`config.mk`:
```
export PLATFORM = ihp-sg13g2
export DESIGN_NAME = data_aligner_sched
export DESIGN_NICKNAME = d
export VERILOG_FILES = /design/src/rtl/data_aligner_pkg.sv /design/src/rtl/aligner_skew_counter.sv /design/src/rtl/data_aligner_sched.sv
export SDC_FILE = /design/constraint.sdc
export NUM_CORES = 1
export LEC_CHECK = 0
export BUFFER_PORTS_ARGS = -buffer_cell sg13g2_buf_2
export CORE_UTILIZATION = 50
export DETAILED_ROUTE_END_ITERATION = 8
export GPL_ROUTABILITY_DRIVEN = 0
export PLACE_DENSITY = 0.72
export SETUP_SLACK_MARGIN = 0.3
export SLEW_MARGIN = 20
export SYNTH_ARGS = -nofsm -noshare
export SYNTH_HDL_FRONTEND = slang
export SYNTH_HIERARCHICAL = 1
export SYNTH_SLANG_ARGS = --single-unit
```
`constraint.sdc`:
```
create_clock -name clk -period 1.8 [get_ports clk]
set_clock_uncertainty 0.15 [all_clocks]
set_input_delay 0.09 -clock clk [delete_from_list [all_inputs] [get_ports clk]]
set_output_delay 0.09 -clock clk [all_outputs]
set_load 0.05 [all_outputs]
```
`src/rtl/data_aligner_pkg.sv`:
```
// Shared types for the two-stream aligner run-time controller.
package data_aligner_pkg;

  // Scheduler FSM states; encoding is visible on state_o.
  typedef enum logic [1:0] {
    IDLE  = 2'd0,
    FLUSH = 2'd1,
    SYNC  = 2'd2,
    RUN   = 2'd3
  } sched_state_t;

  // Reason recorded for the most recent error flush.
  typedef enum logic [1:0] {
    CAUSE_NONE    = 2'd0,
    CAUSE_STATUS  = 2'd1,
    CAUSE_SKEW    = 2'd2,
    CAUSE_TIMEOUT = 2'd3
  } flush_cause_t;

  // Bit positions inside the aligner FIFO status word.
  localparam int unsigned STATUS_FULL_1ST = 0;
  localparam int unsigned STATUS_FULL_2D  = 1;

endpackage

```
`src/rtl/aligner_skew_counter.sv`:
```
// Signed saturating up/down counter tracking 1st-minus-2d word skew.
module aligner_skew_counter #(
  parameter int CNT_W = 8
) (
  input  logic                    clk,
  input  logic                    rst,
  input  logic                    clr,
  input  logic                    inc,
  input  logic                    dec,
  output logic signed [CNT_W-1:0] cnt
);

  // Symmetric saturation limits so that negating the count never overflows.
  localparam logic signed [CNT_W-1:0] CNT_MAX = {1'b0, {(CNT_W-1){1'b1}}};
  localparam logic signed [CNT_W-1:0] CNT_MIN = -CNT_MAX;
  localparam logic signed [CNT_W-1:0] ONE     = 1;

  // Count up on inc alone, down on dec alone; clear and reset take priority.
  always_ff @(posedge clk) begin
    // NOTE: sequential state is always written with <= so every flop samples
    // pre-edge values regardless of statement or block ordering.
    if (rst || clr) begin
      cnt <= '0;
    end else if (inc && !dec && cnt != CNT_MAX) begin
      cnt <= cnt + ONE;
    end else if (dec && !inc && cnt != CNT_MIN) begin
      cnt <= cnt - ONE;
    end
  end

endmodule

```
`src/rtl/data_aligner_sched.sv`:
```
// Run-time controller for the two-stream data aligner: gates input valids,
// tracks skew, and flushes/resynchronises the aligner on drift or stall.
module data_aligner_sched
  import data_aligner_pkg::*;
#(
  parameter int SKEW_MAX     = 8,
  parameter int TIMEOUT      = 256,
  parameter int FLUSH_CYCLES = 4,
  parameter int CNT_W        = 8
) (
  input  logic                    clk,
  input  logic                    rst,
  input  logic                    en_i,
  input  logic                    vld_1st_i,
  input  logic                    vld_2d_i,
  input  logic                    vld_o_i,
  input  logic [1:0]              statuses_i,
  output logic                    gate_1st_o,
  output logic                    gate_2d_o,
  output logic                    flush_o,
  output logic [1:0]              state_o,
  output logic signed [CNT_W-1:0] skew_o,
  output logic [1:0]              cause_o,
  output logic [CNT_W-1:0]        err_cnt_o
);

  localparam int TMR_W = $clog2(TIMEOUT + 1);
  localparam int FL_W  = (FLUSH_CYCLES > 1) ? $clog2(FLUSH_CYCLES) : 1;

  sched_state_t            state_q, state_d;
  logic [FL_W-1:0]         flush_cnt_q, flush_cnt_d;
  logic [TMR_W-1:0]        timer_q, timer_d;
  logic                    gate_q, flush_q;
  flush_cause_t            cause_q, cause_hit;
  logic [CNT_W-1:0]        err_cnt_q;
  logic                    err_hit;
  logic                    status_err;
  logic signed [CNT_W-1:0] skew_q;
  logic [CNT_W-1:0]        skew_abs;
  logic                    in_run;

  assign in_run     = (state_q == RUN);
  assign status_err = statuses_i[STATUS_FULL_1ST] | statuses_i[STATUS_FULL_2D];
  assign skew_abs   = skew_q[CNT_W-1] ? $unsigned(-skew_q) : $unsigned(skew_q);

  // Skew only moves in RUN and is held at zero whenever the next state is not RUN.
  aligner_skew_counter #(.CNT_W(CNT_W)) u_skew (
    .clk (clk),
    .rst (rst),
    .clr (state_d != RUN),
    .inc (in_run & vld_1st_i),
    .dec (in_run & vld_2d_i),
    .cnt (skew_q)
  );

  // Prioritised error detection, FSM next state, flush length and stall timer.
  always_comb begin
    // NOTE: every variable gets a default first so no path leaves it
    // unassigned, which would otherwise infer a latch.
    state_d     = state_q;
    flush_cnt_d = '0;
    err_hit     = 1'b0;
    cause_hit   = CAUSE_NONE;

    if (in_run) begin
      if (status_err) begin
        err_hit   = 1'b1;
        cause_hit = CAUSE_STATUS;
      end else if (skew_abs > CNT_W'(SKEW_MAX)) begin
        err_hit   = 1'b1;
        cause_hit = CAUSE_SKEW;
      end else if (timer_q == TMR_W'(TIMEOUT)) begin
        err_hit   = 1'b1;
        cause_hit = CAUSE_TIMEOUT;
      end
    end

    if (!en_i) begin
      state_d = IDLE;
    end else begin
      case (state_q)
        IDLE:  state_d = FLUSH;
        FLUSH: begin
          if (flush_cnt_q == FL_W'(FLUSH_CYCLES - 1)) state_d = SYNC;
          else flush_cnt_d = flush_cnt_q + 1'b1;
        end
        SYNC:  if (vld_1st_i && vld_2d_i) state_d = RUN;
        RUN:   if (err_hit) state_d = FLUSH;
        default: state_d = IDLE;
      endcase
    end

    // Stall timer runs only while skewed, in RUN, with no aligned output.
    if (state_d != RUN || vld_o_i || skew_q == '0) timer_d = '0;
    else timer_d = timer_q + 1'b1;
  end

  // State, registered outputs, and the persistent error bookkeeping.
  always_ff @(posedge clk) begin
    if (rst) begin
      state_q     <= IDLE;
      flush_cnt_q <= '0;
      timer_q     <= '0;
      gate_q      <= 1'b0;
      flush_q     <= 1'b0;
      cause_q     <= CAUSE_NONE;
      err_cnt_q   <= '0;
    end else begin
      state_q     <= state_d;
      flush_cnt_q <= flush_cnt_d;
      timer_q     <= timer_d;
      gate_q      <= (state_d == RUN);
      flush_q     <= (state_d == FLUSH);
      if (en_i && err_hit) begin
        cause_q <= cause_hit;
        if (err_cnt_q != '1) err_cnt_q <= err_cnt_q + 1'b1;
      end
    end
  end

  assign gate_1st_o = gate_q;
  assign gate_2d_o  = gate_q;
  assign flush_o    = flush_q;
  assign state_o    = state_q;
  assign skew_o     = skew_q;
  assign cause_o    = cause_q;
  assign err_cnt_o  = err_cnt_q;

endmodule
```
==> run summary, run 1 <==
Capturing element type of the critical path: a flop. Each instance of the synthesized netlist takes up on average 16.1 sq um. The startpoint identified for the worst hold timing path is statuses_i[0]. The count of input and output buffers was 30; the total die area was 14200 sq um.

The die width works out to 119 microns. The count of final hold-check violations was 0; the multiplexer area fraction after synthesis was 3.06%. The clock buffer count from CTS was 9; the number of antenna violations at the first check in global routing was 0. The via count of the first global-routing pass came out at 1792. The area of the multi-input gates is 1870 sq um. Standard cell with the maximum stage delay on the critical path: sg13g2_or4_1.

The run gives 69.3% as the sequential group share of total power. TritonCTS built the clock tree. Counting the fill cells in the layout gives 319. After global routing the overflow that remains totals 0. The number of buffers on the longest clock path is 2, and the overall die height is 119 microns.

In this run the biggest area consumer among cell types represents 45.5% of the synthesized area. Type of the setup path with the least slack: reg2reg. Subtracting the final worst setup slack from the clock period gives 1.64 ns.

The Yosys step of the flow raised 4 warnings. The tool flagged a number of max-cap violations equal to 0. Most common cell type on the critical path: sg13g2_buf_1. The internal power of the cells totals 1210 uW.

The run gives 21 as the number of placement rows. Static timing analysis puts the maximum clock frequency at 0.609 GHz. Detailed placement ended at an HPWL of 4720 microns. Of the total synthesized cell area, the portion taken by AND, OR, NAND and NOR gates is 34.8%. The effective utilization at floorplan is 53.3%, and the total chip power is 1440 uW. Number of vias after detailed routing: 1876.

For the worst ir drop on vdd, the log shows 4.05 mV. Once detail routing completed, the nets flagged for antenna violations numbered 0. The floorplan step defined a core boundary enclosing 6670 sq um. In this run the number of cells on the critical path is 14. The total setup violations reported at the end of the flow is 0. In this run the worst path has a maximum fanout of 3.

The number of buffers and inverters on the critical path is 9. For this run, the share of the core covered by cells in the final layout is 71.0%. The run gives 120 as the DRC marker count from the first detailed-route iteration. In this run, the combinational gates consume 3.8% of the power.

By area the synthesized netlist is led by sg13g2_dfrbpq_1 (46%), sg13g2_nor3_2 (4.6%), sg13g2_nand3_1 (3.6%). sg13g2_dfrbpq_1 takes more of the synthesized area than any other cell. After the last flow step, the layout net total stands at 341. The cell family contributing the most delay on the critical path is buffers and inverters. The repair_antennas step left the layout with diodes totalling 0. Global routing consumed, over all layers together, 6.85% of the routing resources. In this run the number of H-tree levels came out at 3. The worst register-to-register path has a depth of 14. The part of the Yosys area used for sequential elements came out at 45.5%.

At the pin with the least slew margin, the transition time is 0.271 ns. Once placement completed, the tool counted placed cells totaling 285. Tracing the worst setup path back leads to its startpoint at u_skew/cnt[4]. In this run the power spent charging and discharging nets is 221 uW.

The logs give 10800 microns for the global-route wire length before repair and 0 for the final number of max-transition violations. Clock latency on the worst-skew pair, taken at its later pin, is 0.23 ns. The top-level I/O count is 31, and the switching share of power is 15.4%. Of the cells placed in the final design, the portion with a size suffix greater than 1 is 25.4%. The sequential standard cell area was 1630 sq um; the count of different cell masters after synthesis was 36. The number of detailed-route iterations in the first pass was 4; the worst hold path stage count was 4. After clock tree synthesis, the clock-pin slew on the worst setup and hold paths is 0.04 ns.

Setup repair after global routing could not meet its margin everywhere. The final total negative setup slack was 0 ns; the number of instances in the synthesized netlist was 220. After detailed routing, the number of remaining DRC violations is 0. The power per cell area was 303 nW/um^2. STA classifies the critical path startpoint as a flop.

Tightest slew margin relative to the limit: 89.2%. The number of max-fanout violations in the final report was 0; the detailed-route vias per instance was 5.55. Number of storage elements in the synthesis netlist: 33. For the data arrival time of the worst path, the log shows 1.59 ns.

In this run the static leakage power is 0.149 uW. Of the total synthesized cell area, the portion taken by XOR and XNOR cells is 4.09%. For this run, the slowest stage of the critical path takes 0.22 ns. STA puts the critical path data required time at 1.75 ns. After synthesis, the largest family of logic cells by area is simple AND/OR/NAND/NOR gates. Routed wire length: 6980 microns.

The non-filler instance count after layout was 338; the area added between synthesis and finish was 33.2%. The tools report the clock root buffer as sg13g2_buf_4. In the finished design, the share of the clock period the worst path needs comes to 91.2%. The number of clock sinks is 33.

The detailed-route wire length per cell works out to 20.6 microns. Across the placement rows, the number of tap cells is 0. The compound-gate portion of the synthesized area works out to 8.37%. The type of the most critical hold path was in2reg.

In this run the cell area of the synthesized design comes to 3550 sq um. The critical path goes through or4_1 > a21o_1 > buf_1 > buf_1 > buf_1 > buf_1 > buf_1 > buf_1 > buf_2 > buf_1 > buf_2 > nand2_2 > a21o_1 > a221oi_1. The worst register-to-register path begins at u_skew/cnt[4]. The run finished with clean final reports. The share of total power dissipated in the clock network is 26.9%. The maximum number of pins on one net before global-route repair came out at 9.
==> kinds of logic (layout without fill, tap and decap cells) <==
family	Yosys count	after routing
xor+xnor	10	10
other cells	2	33
buf+inv	16	103
mux	6	6
simple gates	125	125
compound gates	28	28
flops	33	33
==> cell usage in the layout, fill, tap and decap left out, types with 2 or more instances in the layout <==
master,instances
sg13g2_nor3_2,15
sg13g2_xnor2_1,4
sg13g2_buf_2,34
sg13g2_buf_8,4
sg13g2_and3_1,2
sg13g2_or2_2,3
sg13g2_dfrbpq_1,25
sg13g2_nor2b_1,13
sg13g2_a21oi_1,7
sg13g2_nand2b_1,5
sg13g2_and4_1,4
sg13g2_a221oi_1,4
sg13g2_a21oi_2,4
sg13g2_o21ai_1,7
sg13g2_nand3b_1,3
sg13g2_mux2_1,6
sg13g2_nor2_1,16
sg13g2_buf_4,9
sg13g2_dfrbpq_2,8
sg13g2_xor2_1,6
sg13g2_tiehi,33
sg13g2_nor3_1,7
sg13g2_nor4_2,2
sg13g2_nor2b_2,2
sg13g2_nand2_1,15
sg13g2_a21o_1,3
sg13g2_nand3_1,14
sg13g2_or2_1,2
sg13g2_nand4_1,6
sg13g2_and2_1,9
sg13g2_inv_1,15
sg13g2_dlygate4sd3_1,5
sg13g2_a22oi_1,3
sg13g2_buf_1,35
==> routing by layer <==
metal   GRT usage (%)  routed length (microns)  vias to the layer above
Metal5              0                        2                        -
Metal4          0.166                      199                        2
Metal3           10.4                     2900                       51
Metal2           17.7                     3870                      828
Metal1              -                        -                      995
==> what timing repair did <==
item	in CTS	in global routing
hold endpoints to repair	7	0
gates cloned	0	0
setup buffers	18	14
pin swaps	5	17
resized for setup	5	26
hold buffers	5	0
endpoints found under the setup margin	21	29
==> Yosys cell counts <==
cell and number:
sg13g2_nand2_1 16, sg13g2_or3_2 1, sg13g2_nor4_1 2, sg13g2_buf_4 2
sg13g2_or4_1 1, sg13g2_nor4_2 1, sg13g2_nand3_1 14, sg13g2_buf_1 4
sg13g2_or2_1 3, sg13g2_nor2b_2 1, sg13g2_a21oi_1 10, sg13g2_o21ai_1 7
sg13g2_nor2b_1 14, sg13g2_nand4_1 6, sg13g2_nand3b_1 3, sg13g2_nor3_2 10
sg13g2_xnor2_1 4, sg13g2_and3_1 2, sg13g2_dfrbpq_1 33, sg13g2_and2_1 10
sg13g2_buf_2 1, sg13g2_or2_2 2, sg13g2_a21oi_2 1, sg13g2_a221oi_1 4
sg13g2_mux2_1 6, sg13g2_tiehi 2, sg13g2_nand2b_1 5, sg13g2_xor2_1 6
sg13g2_a22oi_1 3, sg13g2_buf_8 1, sg13g2_nor2_1 17, sg13g2_or3_1 1
sg13g2_inv_1 8, sg13g2_a21o_1 3, sg13g2_nor3_1 12, sg13g2_and4_1 4
==> path summary, 6_finish.rpt <==
check,slack [ns],endpoint
setup / recovery,0.16,cause_o[1]
hold reg to reg,0.14,flush_cnt_q[0]
hold / removal,0.06,cause_o[0]
setup reg to reg,0.16,cause_o[1]
==> power by group through the flow <==
stage	Combinational [uW]	Clock [uW]	Sequential [uW]
after floorplan	19.4	0	1010
after global placement	35.3	0	1010
after detailed placement	36.0	0	1010
after CTS	43.7	398	994
after global routing	59.5	429	993
final	54.2	387	995
==> cell type report <==
type | instances | area share [%]
clock buffer | 9 | 2.76
clock inverter | 7 | 0.805
inverter | 8 | 0.920
multi-input combinational | 169 | 39.4
sequential | 33 | 34.5
tie | 33 | 5.06
timing repair buffer | 79 | 16.6
==> through the flow <==
stage                     hold WS, ns  worst slack (ns)  cell area [sq um]
final                          0.0573             0.159               4730
after global routing           0.0702            0.0654               4730
after CTS                      0.0315             0.253               4460
after detailed placement        0.135             0.128               4060
after global placement          0.116             0.191               4060
after floorplan                0.0599             0.226               3810
==> sequential cells by signal (all words and copies together), names as in the netlist <==
name / count
cause_o: 2
timer_q: 9
flush_o: 1
state_o: 2
flush_cnt_q: 2
u_skew/cnt: 8
err_cnt_o: 8
gate_1st_o: 1
==> tightest hold or removal path, stage by stage <==
cell,delay (ns)
sg13g2_buf_2,0.06
sg13g2_or2_2,0.09
sg13g2_nor3_1,0.05
sg13g2_nor3_2,0.08
Power figures use the tool's default switching activity.
==> run 2, diff against run 1 <==
--- a/config.mk
+++ b/config.mk
@@ -6,6 +6,7 @@
 export NUM_CORES = 1
 export LEC_CHECK = 0
 export BUFFER_PORTS_ARGS = -buffer_cell sg13g2_buf_2
+export CORE_ASPECT_RATIO = 1.1
 export CORE_UTILIZATION = 50
 export DETAILED_ROUTE_END_ITERATION = 8
 export GPL_ROUTABILITY_DRIVEN = 0
==> run 2 against run 1 <==
Effect of this change:
- wire length down 4.1%
- via count down 3.7%
- sequential share of layout area is 1.3 points higher
- fmax rose by 7.0%
- final cell count down 3.8%
- hold slack worse by 0.029 ns
- global-route usage down 0.29 points
- register-to-register slack improved by 0.11 ns
- largest power group unchanged
- highest routed layer is now Metal4
==> run summary, run 2 (synthesis results as in run 1) <==
The clock net in this run drives a total of 33 sinks. Buffers inserted during clock tree synthesis total 9. The power per cell area works out to 312 nW/um^2.

0 antenna diodes ended up in the layout. TritonCTS built the clock tree. The via count of the first global-routing pass is 1749. The post-route minimum period is 1.53 ns. The design draws 1430 uW. The count of final hold-check violations was 0; the post-route antenna net violation count was 0. In this run the standard cell core region covers 6930 sq um.

After detailed routing, the number of remaining DRC violations is 0. Clock root buffer: sg13g2_buf_4. Across all layers, the routed design uses 1806 vias. The static leakage power was 0.169 uW. The maximum fanout along the worst path is 7, and the final hold slack is 0.0282 ns.

At the end of the flow, the number of nets in the layout was 328. In the final timing run, aggregate negative setup slack is 0 ns. The register with the most flip-flops in the layout has 9 of them. The final period utilization works out to 85.2%. The total die area was 14200 sq um. For the pin with the worst max-slew slack, the measured transition is 0.268 ns. Setup repair after global routing could not meet its margin everywhere. The H-tree was split into 3 levels. The floorplan has 23 rows.

Share of final-layout standard cells stronger than drive strength 1: 25.5%. The setup slack on the worst flop-to-flop path is 0.27 ns, and the overall routing resource usage is 6.56%. Number of instances in the placed design: 287. Detailed-route vias per instance: 5.56.

The first global-routing pass estimated 10600 microns of wire. The tools report the final worst slack as 0.266 ns. The worst hold path begins at en_i. In this run the tightest slew margin relative to its limit is 89.3%.

The tools report the achievable clock frequency as 0.652 GHz. The flow ran to the end, and the final reports show no timing, DRC or antenna violations. The number of antenna violations at the first check in global routing was 0. For the non-filler instance count after layout, the log shows 325.

After the first detailed-routing iteration, the DRC count stood at 76. The tools report the remaining global-route overflow as 0. The number of max-fanout violations in the final report was 0. The multi-input combinational cells in the finished layout cover a total of 1850 sq um.

In this run the critical register-to-register path is launched from u_skew/cnt[7]. Entering global routing, the biggest net connects 9 pins. Tap insertion was completed with 0 tapcells. The cell family contributing the most delay on the critical path was simple AND/OR/NAND/NOR gates.

31 I/O pins were placed. The worst hold path terminates at flush_cnt_q[1]. For this design, the slowest cell found on the critical path is sg13g2_or4_1. Across the VDD grid, the largest voltage drop is 3.45 mV. Leaving out fill and tap cells, the most frequent cells in the layout are sg13g2_tiehi (33), sg13g2_buf_2 (33), sg13g2_dfrbpq_1 (24), sg13g2_buf_1 (24), sg13g2_nor2_1 (16). The first detailed-routing pass ran for 4 iterations. The die width was 115 microns; the final number of max-transition violations was 0. The sum of net half-perimeters after detailed placement was 4820 microns; the total of fill cells in the finished design was 358. In this design, the stage delay of the slowest critical-path cell is 0.22 ns.

Dividing the detail-routed wire length by the instance count gives 20.6 microns. For this configuration, the core starts out at a cell density of 51.3%. The overall die height works out to 123 microns. The type of the setup path with the least slack was reg2reg. The worst setup slack after placement is 0.218 ns. The area added between synthesis and finish is 28.4%, and the worst hold path stage count is 4. The count of buffers added on input and output ports is 30. Clock-pin slew was measured on the worst setup and hold paths at 0.04 ns.

The worst setup path is captured at a flop. Ranked by flip-flop count, first place goes to timer_q. The worst setup path is launched from a flop. The critical path goes through or4_1 > a21o_1 > a221oi_1 > o21ai_1 > or2_1 > or2_2 > buf_4 > a21oi_1. The number of buffers on the longest clock path came out at 2. The worst register-to-register path ends at u_skew/cnt[5]. The worst register-to-register path has a depth of 8. The path class of the tightest hold or removal check is in2reg. The final layout contains routed wiring with a total length of 6690 microns. STA puts the critical path data required time at 1.75 ns.

The data arrival time of the worst path was 1.48 ns. The logs give 0 for the max-capacitance violation count and 0 for the total setup violations reported at the end of the flow. The combined buffer and inverter count along the critical path is 1, and the latest clock arrival within the worst-skew pair is 0.22 ns. The sequential standard cell area came out at 1630 sq um.
[run 2: stage by stage]
step	instance area, sq um	util, %
6_report	4560	65.8
3_3_place_gp	4080	58.8
2_1_floorplan	3810	-
3_5_place_dp	4080	58.8
4_1_cts	4370	63.0
5_1_grt	4560	65.8
[run 2: how the worst max path moves through the flow]
stage                       start            end  slack, ns  cells past startpoint
floorplan           u_skew/cnt[6]  u_skew/cnt[6]       0.23                      8
global placement    u_skew/cnt[6]  u_skew/cnt[6]       0.24                      7
detailed placement  u_skew/cnt[6]     timer_q[4]       0.22                      7
CTS                 u_skew/cnt[4]  u_skew/cnt[6]       0.28                      7
global route        u_skew/cnt[4]  u_skew/cnt[7]       0.18                      8
finish              u_skew/cnt[7]  u_skew/cnt[5]       0.27                      8
[run 2: layer usage]
metal,global-route usage (%),vias up,routed length (microns)
Metal1,-,971,-
Metal2,19.1,806,4100
Metal3,8.58,29,2460
Metal4,0,0,131
Metal5,0,-,0
[run 2: repair_timing]
action / CTS / global route
endpoints found under the hold margin: 4 / 5
setup buffers: 7 / 10
resized for setup: 3 / 18
pin swaps: 5 / 6
hold buffers: 4 / 1
endpoints found under the setup margin: 23 / 24
[run 2: power breakdown]
group / internal [uW] / switching [uW] / total, uW
sequential: 993 / 1.49 / 995
combinational: 19.9 / 27.3 / 47.3
clock: 195 / 188 / 383
[run 2: worst reg2reg max path, delay by kind of cell (launching register included)]
kind	cells	stage delay, ns
AND/OR/NAND/NOR	3	0.50
flip-flops	1	0.19
AO/OA/AOI/OAI	4	0.47
buffers and inverters	1	0.10
[run 2: cell type report]
class | count | area share, %
clock buffer | 9 | 2.86
clock inverter | 7 | 0.835
inverter | 8 | 0.955
multi-input combinational | 169 | 40.7
sequential | 33 | 35.8
tie | 33 | 5.25
timing repair buffer | 66 | 13.6
==> run 3, diff against run 2 <==
--- a/config.mk
+++ b/config.mk
@@ -6,7 +6,7 @@
 export NUM_CORES = 1
 export LEC_CHECK = 0
 export BUFFER_PORTS_ARGS = -buffer_cell sg13g2_buf_2
-export CORE_ASPECT_RATIO = 1.1
+export CORE_ASPECT_RATIO = 1.2
 export CORE_UTILIZATION = 50
 export DETAILED_ROUTE_END_ITERATION = 8
 export GPL_ROUTABILITY_DRIVEN = 0
==> run 3 against run 2 <==
Effect of this change:
- register-to-register slack improved by 0.03 ns
- final cell count increased by 0.92%
- worst setup slack improved by 0.035 ns
- largest cell class unchanged
- via count fell by 1.5%
- critical path type unchanged
- hold slack got worse by 0.0075 ns
- critical endpoint is now u_skew/cnt[6]
- sequential power is essentially flat
- die area up 0.12%
==> run summary, run 3 (synthesis results as in run 1) <==
More flip-flops sit in one register than any other, and that register is timer_q. At the pin with the least slew margin, the transition time is 0.302 ns. After filler insertion, the fill cell instance count of the layout stands at 380.

Summed over all nets, the half-perimeter wirelength after detailed placement is 4820 microns. The post-route minimum period was 1.50 ns. Setup repair after global routing could not meet its margin everywhere. 0 antenna diodes ended up in the layout.

In this run the most critical hold path is launched from vld_o_i. The detailed router placed 1779 vias in this run. The total die area was 14300 sq um. The worst setup path is captured at a flop.

The count of buffers added on input and output ports is 30. Placeable core region: 6920 sq um. In the global route stage, overall resource usage came out at 6.62%. Clock-pin slew was measured on the worst setup and hold paths at 0.04 ns.

The run gives 1.43 ns as the data arrival time of the worst path. Final number of max-transition violations: 0. The flip-flop count of the largest register, all copies and words added is 9. The worst hold path belongs to the class in2reg.

Clock tree synthesis inserted a total of 9 buffers. Compared with the post-synthesis result, the final layout area differs by 26.7%. The logs give 0 for the number of antenna violations at the first check in global routing and 0 for the detailed-route DRC error count. The die is 127 microns tall. The logs give 0 for the max-capacitance violation count and 24 for the number of placement rows. Clock tree synthesis found a total of 33 sinks. The tools report the beginning of the worst register-to-register path as u_skew/cnt[7].

Summed over all cells, the static leakage comes to 0.168 uW. Counting along the longest clock path gives a buffer depth of 2. The cell sitting at the root of the clock tree is a sg13g2_buf_4.

The run gives 0 as the number of max-fanout violations in the final report. Excluding fillers, the count of instances in the completed layout stands at 328. After the last flow step, the layout net total stands at 331. Setup violations remaining at the end of the flow were counted as 0. Counting tap cells, the placed design contains a total of 287 instances. The run gives 0 as the post-route antenna net violation count.

The power per cell area is 315 nW/um^2, and the detailed-route vias per instance is 5.42. The run finished with clean final reports. The worst ir drop on vdd is 2.15 mV. The number of detailed-route iterations in the first pass is 4.

The tools report the startpoint type of the worst setup path as a flop. After detailed routing, the average wire length per cell comes to 20.0 microns. The launch point of the worst path is u_skew/cnt[7]. The via count of the first global-routing pass is 1771, and the endpoint required time on the critical path is 1.73 ns. The latest clock arrival within the worst-skew pair is 0.22 ns, and the post-route cell area is 4500 sq um. Along the worst path, the maximum fanout reaches 8. The achievable clock frequency was 0.667 GHz; the maximum number of pins on one net before global-route repair was 9.

In the layout the commonest cells are sg13g2_tiehi (33), sg13g2_buf_2 (33), sg13g2_buf_1 (31). For this block, the initial DRC count from the detailed router was 88. The run gives 0 as the count of final hold-check violations.

Summed over all failing endpoints, the final setup total negative slack is 0 ns. The top-level I/O count was 31; the final period utilization was 83.3%. The flow inserted 0 tap cells. The H-tree generated during clock tree synthesis spans 3 levels.

The die is 112 microns wide. TritonCTS built the clock tree. Of the cells placed in the final design, the portion with a size suffix greater than 1 is 21.3%. The first global-routing pass estimated 10300 microns of wire. The run gives 4080 sq um as the post-placement cell area. The remaining global-route overflow was 0; the tightest slew margin relative to the limit was 88.0%. The type of the setup path with the least slack is reg2reg. Wires add up to 6550 microns. Once the floorplan was initialized, standard cells occupied 51.3% of the core.
-- run 3: cell count changes in the layout (fill, tap and decap cells not counted), moves of 2 or more --
| cell | delta |
|---|---|
| sg13g2_buf_1 | +7 |
| sg13g2_nor3_1 | +4 |
| sg13g2_nor3_2 | -4 |
| sg13g2_buf_4 | -3 |
| sg13g2_nor2b_1 | +2 |
| sg13g2_nor2b_2 | -2 |
-- run 3: worst paths after layout --
path / endpoint / slack, ns / depth (start not counted)
worst min-delay path: timer_q[0] / 0.02 / 4
worst max register to register: u_skew/cnt[6] / 0.30 / 7
worst min register to register: flush_cnt_q[0] / 0.13 / 1
worst max-delay path: u_skew/cnt[6] / 0.30 / 7
-- run 3: power by group --
part           total [uW]  internal (uW)  switching [uW]
Combinational        44.8           18.8            26.0
Clock                 376            195             181
Sequential            995            994            1.40
-- run 3: layout make-up --
class | count | area [sq um] | share of cell area (%)
Multi-Input combinational cell | 169 | 1810 | 40.2
Sequential cell | 33 | 1630 | 36.3
Timing Repair Buffer | 69 | 606 | 13.5
Tie cell | 33 | 240 | 5.32
Clock buffer | 9 | 131 | 2.90
Inverter | 8 | 43.5 | 0.968
Clock inverter | 7 | 38.1 | 0.847
-- run 3: worst max-delay path, stage by stage (launching register included) --
cell and delay, ns:
sg13g2_dfrbpq_2 0.19, sg13g2_or4_1 0.21, sg13g2_a21o_1 0.12, sg13g2_a221oi_1 0.18
sg13g2_o21ai_1 0.10, sg13g2_or2_1 0.11, sg13g2_or2_2 0.20, sg13g2_a221oi_1 0.10
-- run 3: repair_timing --
action,in CTS,in global routing
hold buffers,5,0
gates resized for setup,4,2
pin swaps,5,2
setup endpoints to repair,17,18
hold endpoints to repair,5,0
setup buffers,8,12
-- run 3: per-stage QoR --
step | utilization [%] | hold WS (ns) | power, uW | setup slack (ns)
finish | 65.0 | 0.0207 | 1420 | 0.301
global route | 65.0 | 0.0234 | 1470 | 0.215
CTS | 63.6 | 0.0152 | 1420 | 0.278
detailed placement | 58.9 | 0.121 | 1040 | 0.187
global placement | 58.9 | 0.118 | 1040 | 0.193
floorplan | - | 0.0599 | 1030 | 0.226
-- run 3: routing by layer --
layer / wire [microns] / global-route usage, % / up-vias
Metal1: - / - / 974
Metal2: 3690 / 18.3 / 767
Metal3: 2620 / 9.33 / 38
Metal4: 235 / 0 / 0
Metal5: 0 / 0 / -
